===== config.mk =====
export PLATFORM = ihp-sg13g2
export DESIGN_NAME = pos_lut_sweeper_flat
export DESIGN_NICKNAME = d
export VERILOG_FILES = /design/src/rtl/pos_lut_sweeper_pkg.sv /design/src/rtl/pos_lut_sweeper_if.sv /design/src/rtl/pos_lut_sweeper_lut_mux.sv /design/src/rtl/pos_lut_sweeper.sv /design/src/flat_wrapper.sv
export SDC_FILE = /design/constraint.sdc
export NUM_CORES = 1
export LEC_CHECK = 0
export BUFFER_PORTS_ARGS = -buffer_cell sg13g2_buf_1
export CORE_AREA = 18 18 99 141
export CTS_BUF_LIST = sg13g2_buf_4 sg13g2_buf_8
export DETAILED_ROUTE_END_ITERATION = 7
export DIE_AREA = 0 0 117 159
export GPL_ROUTABILITY_DRIVEN = 0
export PLACE_DENSITY = 0.75
export SLEW_MARGIN = 25
export SYNTH_ARGS = -nofsm -noshare
export SYNTH_HDL_FRONTEND = slang
export SYNTH_HIERARCHICAL = 1
export SYNTH_SLANG_ARGS = --single-unit
export TNS_END_PERCENT = 30

===== constraint.sdc =====
create_clock -name clk -period 2.8 [get_ports clk]
set_input_delay 0.56 -clock clk [delete_from_list [all_inputs] [get_ports clk]]
set_output_delay 0.56 -clock clk [all_outputs]
set_load 0.02 [all_outputs]

===== src/rtl/pos_lut_sweeper_pkg.sv =====
// Shared types and constants for the serial-loaded truth-table evaluator.
package pos_lut_pkg;

    localparam int N_MAX = 6;

    typedef enum logic [1:0] {
        IDLE  = 2'd0,
        LOAD  = 2'd1,
        SWEEP = 2'd2,
        DONE  = 2'd3
    } state_e;

    // Table width for an n-input function.
    function automatic int t_from_n(input int n);
        return 1 << n;
    endfunction

endpackage


===== src/rtl/pos_lut_sweeper_if.sv =====
// Load port, sweep control, lookup path and sweep stream of pos_lut_sweeper.
interface pos_lut_sweeper_if #(
    parameter int N = 4
);
    logic         cfg_valid;
    logic         cfg_bit;
    logic         cfg_ready;
    logic         start;
    logic         busy;
    logic [N-1:0] eval_in;
    logic         eval_s;
    logic         out_valid;
    logic [N-1:0] out_idx;
    logic         out_s;
    logic         done;
    logic [N:0]   ones_count;

    modport master (
        output cfg_valid, cfg_bit, start, eval_in,
        input  cfg_ready, busy, eval_s, out_valid, out_idx, out_s, done, ones_count
    );

    modport slave (
        input  cfg_valid, cfg_bit, start, eval_in,
        output cfg_ready, busy, eval_s, out_valid, out_idx, out_s, done, ones_count
    );
endinterface


===== src/rtl/pos_lut_sweeper_lut_mux.sv =====
// Combinational T-to-1 table read; the parent registers the result.
module lut_mux
    import pos_lut_pkg::*;
#(
    parameter int N = 4
) (
    input  logic [t_from_n(N)-1:0] lut,
    input  logic [N-1:0]           idx,
    output logic                   s
);
    assign s = lut[idx];
endmodule


===== src/rtl/pos_lut_sweeper.sv =====
// N-input truth-table evaluator: serial table load, registered lookup and
// self-timed exhaustive sweep that reports the number of ones.
module pos_lut_sweeper
    import pos_lut_pkg::*;
#(
    parameter int N = 4
) (
    input  logic              clk,
    input  logic              reset,
    pos_lut_sweeper_if.slave  bus
);
    localparam int           T        = t_from_n(N);
    localparam logic [N-1:0] LAST_IDX = N'(T - 1);

    localparam logic [1:0] S_IDLE  = IDLE;
    localparam logic [1:0] S_LOAD  = LOAD;
    localparam logic [1:0] S_SWEEP = SWEEP;
    localparam logic [1:0] S_DONE  = DONE;

    logic [1:0]   state;
    logic [T-1:0] lut_q;
    logic [T-1:0] shadow_q;
    logic [T-1:0] shadow_wr;
    logic [N-1:0] load_idx;
    logic [N-1:0] sweep_idx;
    logic [N:0]   acc;
    logic         eval_mux_s;
    logic         sweep_mux_s;

    lut_mux #(.N(N)) u_eval_mux  (.lut(lut_q), .idx(bus.eval_in), .s(eval_mux_s));
    lut_mux #(.N(N)) u_sweep_mux (.lut(lut_q), .idx(sweep_idx),   .s(sweep_mux_s));

    // Shadow with the offered bit merged in; also the value committed on the last handshake.
    always_comb begin
        shadow_wr           = shadow_q;
        shadow_wr[load_idx] = bus.cfg_bit;
    end

    assign bus.cfg_ready = (state == S_IDLE) || (state == S_LOAD);
    assign bus.busy      = (state != S_IDLE);

    // NOTE: table and shadow are plain flops, so they are cleared by reset with everything else.
    always_ff @(posedge clk or posedge reset) begin
        if (reset) begin
            state          <= S_IDLE;
            lut_q          <= '0;
            shadow_q       <= '0;
            load_idx       <= '0;
            sweep_idx      <= '0;
            acc            <= '0;
            bus.eval_s     <= 1'b0;
            bus.out_valid  <= 1'b0;
            bus.out_idx    <= '0;
            bus.out_s      <= 1'b0;
            bus.done       <= 1'b0;
            bus.ones_count <= '0;
        end else begin
            bus.eval_s    <= eval_mux_s;
            bus.out_valid <= 1'b0;
            bus.done      <= 1'b0;
            case (state)
                S_IDLE: begin
                    // A load request takes priority; a simultaneous start is dropped.
                    if (bus.cfg_valid) begin
                        shadow_q <= shadow_wr;
                        load_idx <= load_idx + N'(1);
                        state    <= S_LOAD;
                    end else if (bus.start) begin
                        sweep_idx <= '0;
                        acc       <= '0;
                        state     <= S_SWEEP;
                    end
                end
                S_LOAD: begin
                    if (bus.cfg_valid) begin
                        shadow_q <= shadow_wr;
                        load_idx <= load_idx + N'(1);
                        if (load_idx == LAST_IDX) begin
                            lut_q    <= shadow_wr;
                            load_idx <= '0;
                            state    <= S_IDLE;
                        end
                    end
                end
                S_SWEEP: begin
                    bus.out_valid <= 1'b1;
                    bus.out_idx   <= sweep_idx;
                    bus.out_s     <= sweep_mux_s;
                    acc           <= acc + (N+1)'(sweep_mux_s);
                    sweep_idx     <= sweep_idx + N'(1);
                    if (sweep_idx == LAST_IDX) begin
                        state <= S_DONE;
                    end
                end
                S_DONE: begin
                    bus.done       <= 1'b1;
                    bus.ones_count <= acc;
                    state          <= S_IDLE;
                end
                default: state <= S_IDLE;
            endcase
        end
    end
endmodule


===== src/flat_wrapper.sv =====
// flat-port wrapper written by rule: the top's interface ports become plain ports
module pos_lut_sweeper_flat import pos_lut_pkg::*;
#(
    parameter int N = 4
)
  (clk, reset, bus_cfg_valid, bus_cfg_bit, bus_start, bus_eval_in, bus_cfg_ready, bus_busy, bus_eval_s, bus_out_valid, bus_out_idx, bus_out_s, bus_done, bus_ones_count);
  pos_lut_sweeper_if #(.N(N)) bus_i ();
  input  logic clk;
  input  logic reset;
  input wire logic [$bits(bus_i.cfg_valid)-1:0] bus_cfg_valid;
  input wire logic [$bits(bus_i.cfg_bit)-1:0] bus_cfg_bit;
  input wire logic [$bits(bus_i.start)-1:0] bus_start;
  input wire logic [$bits(bus_i.eval_in)-1:0] bus_eval_in;
  output wire logic [$bits(bus_i.cfg_ready)-1:0] bus_cfg_ready;
  output wire logic [$bits(bus_i.busy)-1:0] bus_busy;
  output wire logic [$bits(bus_i.eval_s)-1:0] bus_eval_s;
  output wire logic [$bits(bus_i.out_valid)-1:0] bus_out_valid;
  output wire logic [$bits(bus_i.out_idx)-1:0] bus_out_idx;
  output wire logic [$bits(bus_i.out_s)-1:0] bus_out_s;
  output wire logic [$bits(bus_i.done)-1:0] bus_done;
  output wire logic [$bits(bus_i.ones_count)-1:0] bus_ones_count;
  assign bus_i.cfg_valid = bus_cfg_valid;
  assign bus_i.cfg_bit = bus_cfg_bit;
  assign bus_i.start = bus_start;
  assign bus_i.eval_in = bus_eval_in;
  assign bus_cfg_ready = bus_i.cfg_ready;
  assign bus_busy = bus_i.busy;
  assign bus_eval_s = bus_i.eval_s;
  assign bus_out_valid = bus_i.out_valid;
  assign bus_out_idx = bus_i.out_idx;
  assign bus_out_s = bus_i.out_s;
  assign bus_done = bus_i.done;
  assign bus_ones_count = bus_i.ones_count;
  pos_lut_sweeper #(.N(N)) u_core (.clk(clk), .reset(reset), .bus(bus_i));
endmodule

==> results of run 1 <==
cell families (layout without fill, tap and decap cells):
logic type	Yosys count	after routing	synth area share
compound gates	22	22	0.0407
xor+xnor	4	4	0.0112
buf+inv	20	74	0.0393
flops	59	59	0.559
mux	64	64	0.263
simple gates	53	53	0.0873
critical path, cell delays in order:
cell and delay (ns):
buf_1 0.09, nor2b_2 0.17, nand3_1 0.17, or3_1 0.21, buf_1 0.17, buf_1 0.19
mux2_1 0.16
report_power, final:
| part | internal (mW) | switching, mW |
|---|---|---|
| clock | 0.434 | 0.237 |
| sequential | 1.63 | 0.180 |
| combinational | 0.406 | 0.296 |
registers in the layout, indices dropped and copies added (netlist names), 2 cells and up:
| signal | cells |
|---|---|
| u_core/lut_q | 16 |
| u_core/bus.out_idx | 4 |
| u_core/state | 2 |
| u_core/load_idx | 4 |
| u_core/acc | 5 |
| u_core/sweep_idx | 4 |
| u_core/shadow_q | 15 |
| u_core/bus.ones_count | 5 |
path summary, 6_finish.rpt:
kind / from / to / depth (start not counted)
max: bus_cfg_valid / u_core/lut_q[4] / 7
min: u_core/bus.out_s / u_core/bus.out_s / 2
max reg2reg: u_core/sweep_idx[2] / u_core/acc[2] / 6
min reg2reg: u_core/bus.out_s / u_core/bus.out_s / 2
max in group asynchronous: reset / u_core/lut_q[9] / 5
min in group asynchronous: reset / u_core/state[1] / 2
cells in the mapped netlist:
cell / number / area, um2
xnor2_1: 3 / 43.5
xor2_1: 1 / 14.5
mux4_1: 10 / 381
a221oi_1: 1 / 14.5
nor3_1: 7 / 63.5
nand4_1: 3 / 32.7
mux2_1: 54 / 980
and2_1: 1 / 9.07
nand2b_1: 5 / 45.4
nand3_1: 5 / 45.4
a21oi_1: 4 / 36.3
buf_16: 1 / 45.4
nor2b_1: 2 / 18.1
buf_8: 2 / 47.2
dfrbpq_1: 59 / 2890
nand2_1: 10 / 72.6
buf_2: 1 / 9.07
or3_1: 1 / 12.7
nor2_1: 16 / 116
buf_1: 8 / 58.1
o21ai_1: 15 / 136
a21o_1: 1 / 12.7
nor2b_2: 1 / 12.7
and3_1: 1 / 12.7
nor4_1: 1 / 10.9
inv_1: 8 / 43.5
a22oi_1: 1 / 10.8
stage by stage:
stage / cell area [um2] / worst slack [ns] / utilization
after global placement: 5330 / 0.977 / 0.547
after floorplan: 5170 / 0.997 / -
after global routing: 5750 / 1.20 / 0.590
after detailed placement: 5330 / 0.951 / 0.547
final: 5750 / 1.28 / 0.590
after CTS: 5750 / 1.29 / 0.590
per-layer routing:
layer / vias to the layer above / global-route usage / share of wire
Metal5: - / 0 / 0
Metal4: 0 / 0 / 0.018
Metal3: 32 / 0.0782 / 0.37
Metal2: 787 / 0.178 / 0.62
Metal1: 959 / - / -
area by class of cell:
class | instances | area [um2]
Clock inverter | 5 | 27.2
Clock buffer | 17 | 392
Sequential cell | 59 | 2890
Multi-Input combinational cell | 143 | 2080
Inverter | 8 | 43.5
Timing Repair Buffer | 44 | 319
Fill cell | 468 | 4000
==> out/results.tsv, run 1 <==
metric	value	unit
Hold Violations, Final	0	
largest net degree at the start of global routing	17	
DR WL/cell	26.7	um
H-tree Lvls	4	
sequential fraction of the synthesis area	0.559	
Final Skew	0.00799	ns
antenna cell count	0	
IO Pins	24	
Setup TNS	0	ns
Metal4 routed WL	133	um
Cells after Synth	222	
Initial Util	0.531	
Clock Latency Late Sink	0.33	ns
root buffer cell	buf_4	
failing checks	max-fanout violations	
Setup crit end kind	register	
Final min period	1.52	ns
DRC	0	
syn_nets	231	
post-synth cell types	27	
commonest non-fill, non-tap cells in the layout	dfrbpq_1, mux2_1, buf_1, buf_8, nor2_1	
CTS buffer count	17	
max frequency	660	MHz
full die area	18600	um2
Total Power	3.19	mW
worst min path class	reg2reg	
most common cell after layout, fill and taps aside	dfrbpq_1	
NumNets Final	282	
pwr dens	554	nW/um2
# Max-Cap Violations	0	
status	finished with violations	
Antenna Nets Post-Route	0	
worst vdd ir	3.46	mV
Row Count	32	
drt first pass iters	4	
CP Data Arrival Time	1.73	ns
Core Area	9750	um2
total clock sinks	59	
Pins Over Slew Limit	0	
initial DRC count	77	
Total GRT Usage	0.0607	
Die W	117	um
max-fanout violation count	1	
max_slew headroom	0.871	
placed cells	254	
RSZ-0062 raised after global routing	no	
routed vias/inst	6.44	
worst path required time	3.01	ns
Final Non-Filler Cells	276	
Metal3 WL	2700	um
Synth Area per Inst	23.3	um2
final worst-path cycle share	0.541	
crit-path max FO	8	
detailed-route via count	1778	
# Taps	0	
R2R setup slack	1.43	ns
vias in the first global route	1873	
Max Root-Sink Buffers	2	
DRT Wirelength	7380	um
# port buffers	23	
CTS hold repair buffers	0	
Final HPWL DP	5760	um
clock-pin slew of the registers on the worst-case setup and hold paths	0.03	ns
Slew @ Worst Pin	0.322	ns
wire length on Metal2	4550	um
Area Overhead vs Synth	11.2	%
Die Ht	159	um
first-pass GRT wire length	12200	um
post-CTS setup buffer count	0	
CTS resizes	0	
hold slack	0.295	ns
CP Launch Type	input pin	
synth warn	6	
critical path class	in2reg	
Post-Synthesis Cell Area	5170	um2
P_leak	291	nW
initial antenna violation count	0	
synthesized flop and latch total	59	
fraction of layout cells with a size suffix above 1	0.0652	
total gr overflow	0	
CTS tree	built	
# setup viols final	0	
(Power assumes the default switching activity.)
==> run 2: changes to the inputs <==
==> constraint.sdc (replaced) <==
create_clock -name clk -period 1.4 [get_ports clk]
set_input_delay 0.28 -clock clk [delete_from_list [all_inputs] [get_ports clk]]
set_output_delay 0.28 -clock clk [all_outputs]
set_load 0.02 [all_outputs]
==> out/results.tsv, run 2 (synthesis gave the netlist of run 1 again) <==
metric	value	unit	change
H-tree Lvls	4		unchanged
placed cells	262		was 254
Slew @ Worst Pin	0.237	ns	was 0.322 ns
Max Root-Sink Buffers	2		unchanged
DR WL/cell	26.5	um	was 26.7 um
full die area	18600	um2	unchanged
antenna cell count	0		unchanged
Metal3 WL	2750	um	was 2700 um
DRC	0		unchanged
R2R cell count	6		unchanged
Setup crit end kind	register		unchanged
detailed-route via count	1809		was 1778
Final Skew	0.00229	ns	was 0.00799 ns
first-pass GRT wire length	12000	um	was 12200 um
WP depth	6		was 7
status	finished with violations		unchanged
CTS resizes	0		unchanged
CP Launch Type	register		was input pin
max_slew headroom	0.905		was 0.871
CP Data Arrival Time	1.50	ns	was 1.73 ns
IO Pins	24		unchanged
fraction of layout cells with a size suffix above 1	0.0845		was 0.0652
clock-pin slew of the registers on the worst-case setup and hold paths	0.03	ns	about the same
post-CTS setup buffer count	0		unchanged
Clock Latency Late Sink	0.33	ns	about the same
Top Registers	u_core/lut_q: 16 flops, u_core/shadow_q: 15 flops		unchanged
pwr dens	1100	nW/um2	was 554 nW/um2
# port buffers	23		unchanged
Metal4 routed WL	143	um	was 133 um
total clock sinks	59		unchanged
worst path required time	1.60	ns	was 3.01 ns
family with the most delay on the worst path	multiplexers		was simple AND/OR/NAND/NOR gates
max-fanout violation count	1		unchanged
root buffer cell	buf_4		unchanged
hold slack	0.139	ns	was 0.295 ns
max reg flops	16		unchanged
Crit-path slowest cell	dfrbpq_1		was or3_1
Antenna Nets Post-Route	0		unchanged
Final min period	1.29	ns	
RSZ-0062 raised after global routing	no		unchanged
crit-path max cell delay	0.29	ns	was 0.21 ns
Initial Util	0.531		unchanged
worst min path class	in2reg		was reg2reg
NumNets Final	290		was 282
WHS Path Cells	2		unchanged
# Taps	0		unchanged
Pins Over Slew Limit	0		unchanged
DRT Wirelength	7510	um	was 7380 um
# Max-Cap Violations	0		unchanged
Total GRT Usage	0.0607		about the same
commonest non-fill, non-tap cells in the layout	dfrbpq_1, mux2_1, buf_1, buf_8, nor2_1		unchanged
worst path buffer plus inverter count	0		was 3
largest net degree at the start of global routing	17		unchanged
Biggest register	u_core/lut_q		unchanged
initial antenna violation count	0		unchanged
P_leak	281	nW	was 291 nW
crit-path cells	mux4_1 -> mux4_1 -> and2_1 -> a21oi_1 -> o21ai_1 -> o21ai_1		was buf_1 -> nor2b_2 -> nand3_1 -> or3_1 -> buf_1 -> buf_1 -> mux2_1
final worst-path cycle share	0.925		
worst vdd ir	7.52	mV	was 3.46 mV
drt first pass iters	4		unchanged
failing checks	max-fanout violations		unchanged
routed vias/inst	6.37		was 6.44
crit-path max FO	5		was 8
most common cell after layout, fill and taps aside	dfrbpq_1		unchanged
Final HPWL DP	5860	um	was 5760 um
wire length on Metal2	4610	um	was 4550 um
Area Overhead vs Synth	12.6	%	was 11.2%
Die Ht	159	um	unchanged
Core Area	9750	um2	unchanged
CTS buffer count	17		unchanged
initial DRC count	83		was 77
total gr overflow	0		unchanged
Hold Violations, Final	0		unchanged
Row Count	32		unchanged
max frequency	772	MHz	
CTS hold repair buffers	0		unchanged
Setup TNS	0	ns	unchanged
CTS tree	built		unchanged
Die W	117	um	unchanged
Final Non-Filler Cells	284		was 276
critical path class	reg2reg		was in2reg
# setup viols final	0		unchanged
vias in the first global route	1843		was 1873
==> run 2: changes by cell type in the layout (fill, tap and decap cells not counted), sizes merged <==
cell  previous run  this run
buf             61        69
==> run 2: worst paths after layout <==
| check | endpoint | slack, ns | startpoint |
|---|---|---|---|
| max in group asynchronous | u_core/load_idx[2] | 0.78 | reset |
| min in group asynchronous | u_core/bus.ones_count[1] | 0.22 | reset |
| setup reg to reg | u_core/acc[2] | 0.11 | u_core/sweep_idx[2] |
| hold / removal | u_core/bus.eval_s | 0.14 | bus_eval_in[3] |
| setup / recovery | u_core/acc[2] | 0.11 | u_core/sweep_idx[2] |
| hold reg to reg | u_core/bus.out_s | 0.30 | u_core/bus.out_s |
==> run 2: worst register-to-register path: cells and delay by family (launching register included) <==
family,cells,stage delay [ns]
simple gates,1,0.14
compound gates,3,0.21
flops,1,0.29
mux,2,0.52
==> run 2: where the power goes <==
part / switching, mW / total (mW) / internal, mW
Clock: 0.467 / 1.34 / 0.870
Sequential: 0.382 / 3.65 / 3.27
Combinational: 0.577 / 1.40 / 0.828
==> run 2: per-stage QoR <==
| step | worst slack, ns | util | power, mW | area, um2 |
|---|---|---|---|---|
| 2_1_floorplan | 0.210 | - | 4.70 | 5180 |
| 3_3_place_gp | 0.142 | 0.555 | 5.06 | 5410 |
| 3_5_place_dp | 0.129 | 0.555 | 5.09 | 5410 |
| 4_1_cts | 0.106 | 0.597 | 6.43 | 5830 |
| 5_1_grt | 0.0183 | 0.597 | 6.70 | 5830 |
| 6_report | 0.105 | 0.597 | 6.39 | 5830 |
==> run 2: final cells by class <==
type                       count  area (um2)
clock buffer                  17         392
clock inverter                 5        27.2
fill                         498        3930
inverter                       8        45.4
multi-input combinational    143        2080
sequential                    59        2890
timing repair buffer          52         392
==> run 2: routing by layer <==
metal / global-route usage / part of all wire / vias to the layer above
Metal5: 0 / 0 / -
Metal4: 0 / 0.019 / 0
Metal3: 0.0776 / 0.37 / 33
Metal2: 0.178 / 0.61 / 799
Metal1: - / - / 977
==> run 3: changes to the inputs <==
--- a/config.mk
+++ b/config.mk
@@ -5,13 +5,13 @@
 export SDC_FILE = /design/constraint.sdc
 export NUM_CORES = 1
 export LEC_CHECK = 0
-export BUFFER_PORTS_ARGS = -buffer_cell sg13g2_buf_1
 export CORE_AREA = 18 18 99 141
 export CTS_BUF_LIST = sg13g2_buf_4 sg13g2_buf_8
 export DETAILED_ROUTE_END_ITERATION = 7
 export DIE_AREA = 0 0 117 159
+export DONT_BUFFER_PORTS = 1
 export GPL_ROUTABILITY_DRIVEN = 0
-export PLACE_DENSITY = 0.75
+export PLACE_DENSITY = 0.72
 export SLEW_MARGIN = 25
 export SYNTH_ARGS = -nofsm -noshare
 export SYNTH_HDL_FRONTEND = slang
==> out/results.tsv, run 3 (synthesis gave the netlist of run 1 again) <==
metric	value	unit	change
status	finished with violations		unchanged
failing checks	max-fanout violations		unchanged
total gr overflow	0		unchanged
most common cell after layout, fill and taps aside	dfrbpq_1		unchanged
max-fanout violation count	1		unchanged
worst min path class	in2reg		unchanged
Setup crit end kind	register		unchanged
# port buffers	0		was 23
Row Count	32		unchanged
Area Overhead vs Synth	8.77	%	was 12.6%
Slew @ Worst Pin	0.282	ns	was 0.237 ns
max_slew headroom	0.888		was 0.905
DRT Wirelength	7350	um	was 7510 um
CP Launch Type	register		unchanged
max frequency	789	MHz	was 772 MHz
Antenna Nets Post-Route	0		unchanged
Die W	117	um	unchanged
Die Ht	159	um	unchanged
first-pass GRT wire length	12000	um	about the same
Clock Latency Late Sink	0.33	ns	about the same
max reg flops	16		unchanged
antenna cell count	0		unchanged
RSZ-0062 raised after global routing	no		unchanged
crit-path max cell delay	0.27	ns	was 0.29 ns
root buffer cell	buf_4		unchanged
Biggest register	u_core/lut_q		unchanged
Core Area	9750	um2	unchanged
initial DRC count	79		was 83
Initial Util	0.531		unchanged
critical path class	reg2reg		unchanged
Hold Violations, Final	0		unchanged
Max Root-Sink Buffers	2		unchanged
crit-path max FO	6		was 5
DR WL/cell	28.7	um	was 26.5 um
CTS buffer count	17		unchanged
Setup WS post-layout	0.133	ns	was 0.105 ns
final worst-path cycle share	0.905		was 0.925
worst slack, placed	0.111	ns	was 0.129 ns
Seq. cell area	2890	um2	about the same
total clock sinks	59		unchanged
Final Skew	0.00314	ns	was 0.00229 ns
# setup viols final	0		unchanged
H-tree Lvls	4		unchanged
Pins Over Slew Limit	0		unchanged
fraction of layout cells with a size suffix above 1	0.0898		was 0.0845
Final min period	1.27	ns	was 1.29 ns
largest net degree at the start of global routing	18		was 17
crit-path cells	mux4_1 -> mux4_1 -> and2_1 -> a21oi_1 -> o21ai_1 -> o21ai_1		unchanged
DRC	0		unchanged
# Taps	0		unchanged
IO Pins	24		unchanged
# Max-Cap Violations	0		unchanged
worst path required time	1.60	ns	about the same
Multi-input gate area	2080	um2	unchanged
NumNets Final	262		was 290
drt first pass iters	4		unchanged
detailed-route via count	1719		was 1809
Crit-path slowest cell	dfrbpq_1		unchanged
CP Data Arrival Time	1.46	ns	was 1.50 ns
P_leak	293	nW	was 281 nW
CTS tree	built		unchanged
pwr dens	1120	nW/um2	was 1100 nW/um2
Total GRT Usage	0.0606		was 0.0607
Setup TNS	0	ns	unchanged
Final HPWL DP	5700	um	was 5860 um
post-CTS setup buffer count	0		unchanged
full die area	18600	um2	unchanged
clock-pin slew of the registers on the worst-case setup and hold paths	0.03	ns	about the same
Top Registers	u_core/lut_q: 16 flops, u_core/shadow_q: 15 flops		unchanged
commonest non-fill, non-tap cells in the layout	dfrbpq_1, mux2_1, buf_1, buf_8, nor2_1		unchanged
vias in the first global route	1794		was 1843
initial antenna violation count	0		unchanged
worst vdd ir	4.35	mV	was 7.52 mV
routed vias/inst	6.71		was 6.37
final core utilization	0.577		was 0.597
FILL cells	497		was 498
[run 3: changes by cell type in the layout (fill, tap and decap cells not counted), sizes merged]
cell	change
buf	-28
[run 3: per-stage QoR]
| step | hold slack [ns] | power, mW | cells | cell area, um2 |
|---|---|---|---|---|
| global placement | 0.306 | 4.98 | 234 | 5210 |
| floorplan | 0.284 | 4.70 | 222 | 5180 |
| CTS | 0.0308 | 6.35 | 256 | 5630 |
| global route | 0.0132 | 6.61 | 256 | 5630 |
| detailed placement | 0.310 | 5.01 | 234 | 5210 |
| finish | 0.0412 | 6.30 | 256 | 5630 |
[run 3: report_power, final]
part,switching (mW),internal (mW),total (mW)
Sequential,0.468,3.27,3.74
Clock,0.458,0.869,1.33
Combinational,0.453,0.779,1.23
[run 3: critical path, delay by kind of cell (launching register included)]
kind            cells  cell delay, ns
flops               1            0.27
simple gates        1            0.14
mux                 2            0.53
compound gates      3            0.21
[run 3: per-layer routing]
| metal | up-vias | wire length, um | track usage | share of wire |
|---|---|---|---|---|
| Metal1 | 916 | - | - | - |
| Metal2 | 777 | 4450 | 0.173 | 0.61 |
| Metal4 | 0 | 174 | 0.00328 | 0.024 |
| Metal5 | - | 0 | 0 | 0 |
| Metal3 | 26 | 2730 | 0.0789 | 0.37 |
[run 3: final cells by class]
cell class | count | share of cell area
clock buffer | 17 | 0.0696
clock inverter | 5 | 0.00484
inverter | 8 | 0.00806
multi-input combinational | 143 | 0.370
sequential | 59 | 0.514
timing repair buffer | 24 | 0.0338
[run 3: path summary, 6_finish.rpt]
| check | start | end | slack (ns) | cells past startpoint |
|---|---|---|---|---|
| max | u_core/sweep_idx[0] | u_core/acc[2] | 0.13 | 6 |
| min | bus_cfg_valid | u_core/state[0] | 0.04 | 1 |
| max reg2reg | u_core/sweep_idx[0] | u_core/acc[2] | 0.13 | 6 |
| min reg2reg | u_core/acc[3] | u_core/acc[3] | 0.32 | 1 |
| max in group asynchronous | reset | u_core/lut_q[0] | 0.85 | 3 |
| min in group asynchronous | reset | u_core/bus.ones_count[0] | 0.15 | 1 |
[run 3: repair_timing]
item / in CTS / in global routing
hold endpoints to repair: 0 / 0
setup endpoints to repair: 0 / 1
hold buffers: 0 / 0
resized for setup: 0 / 1
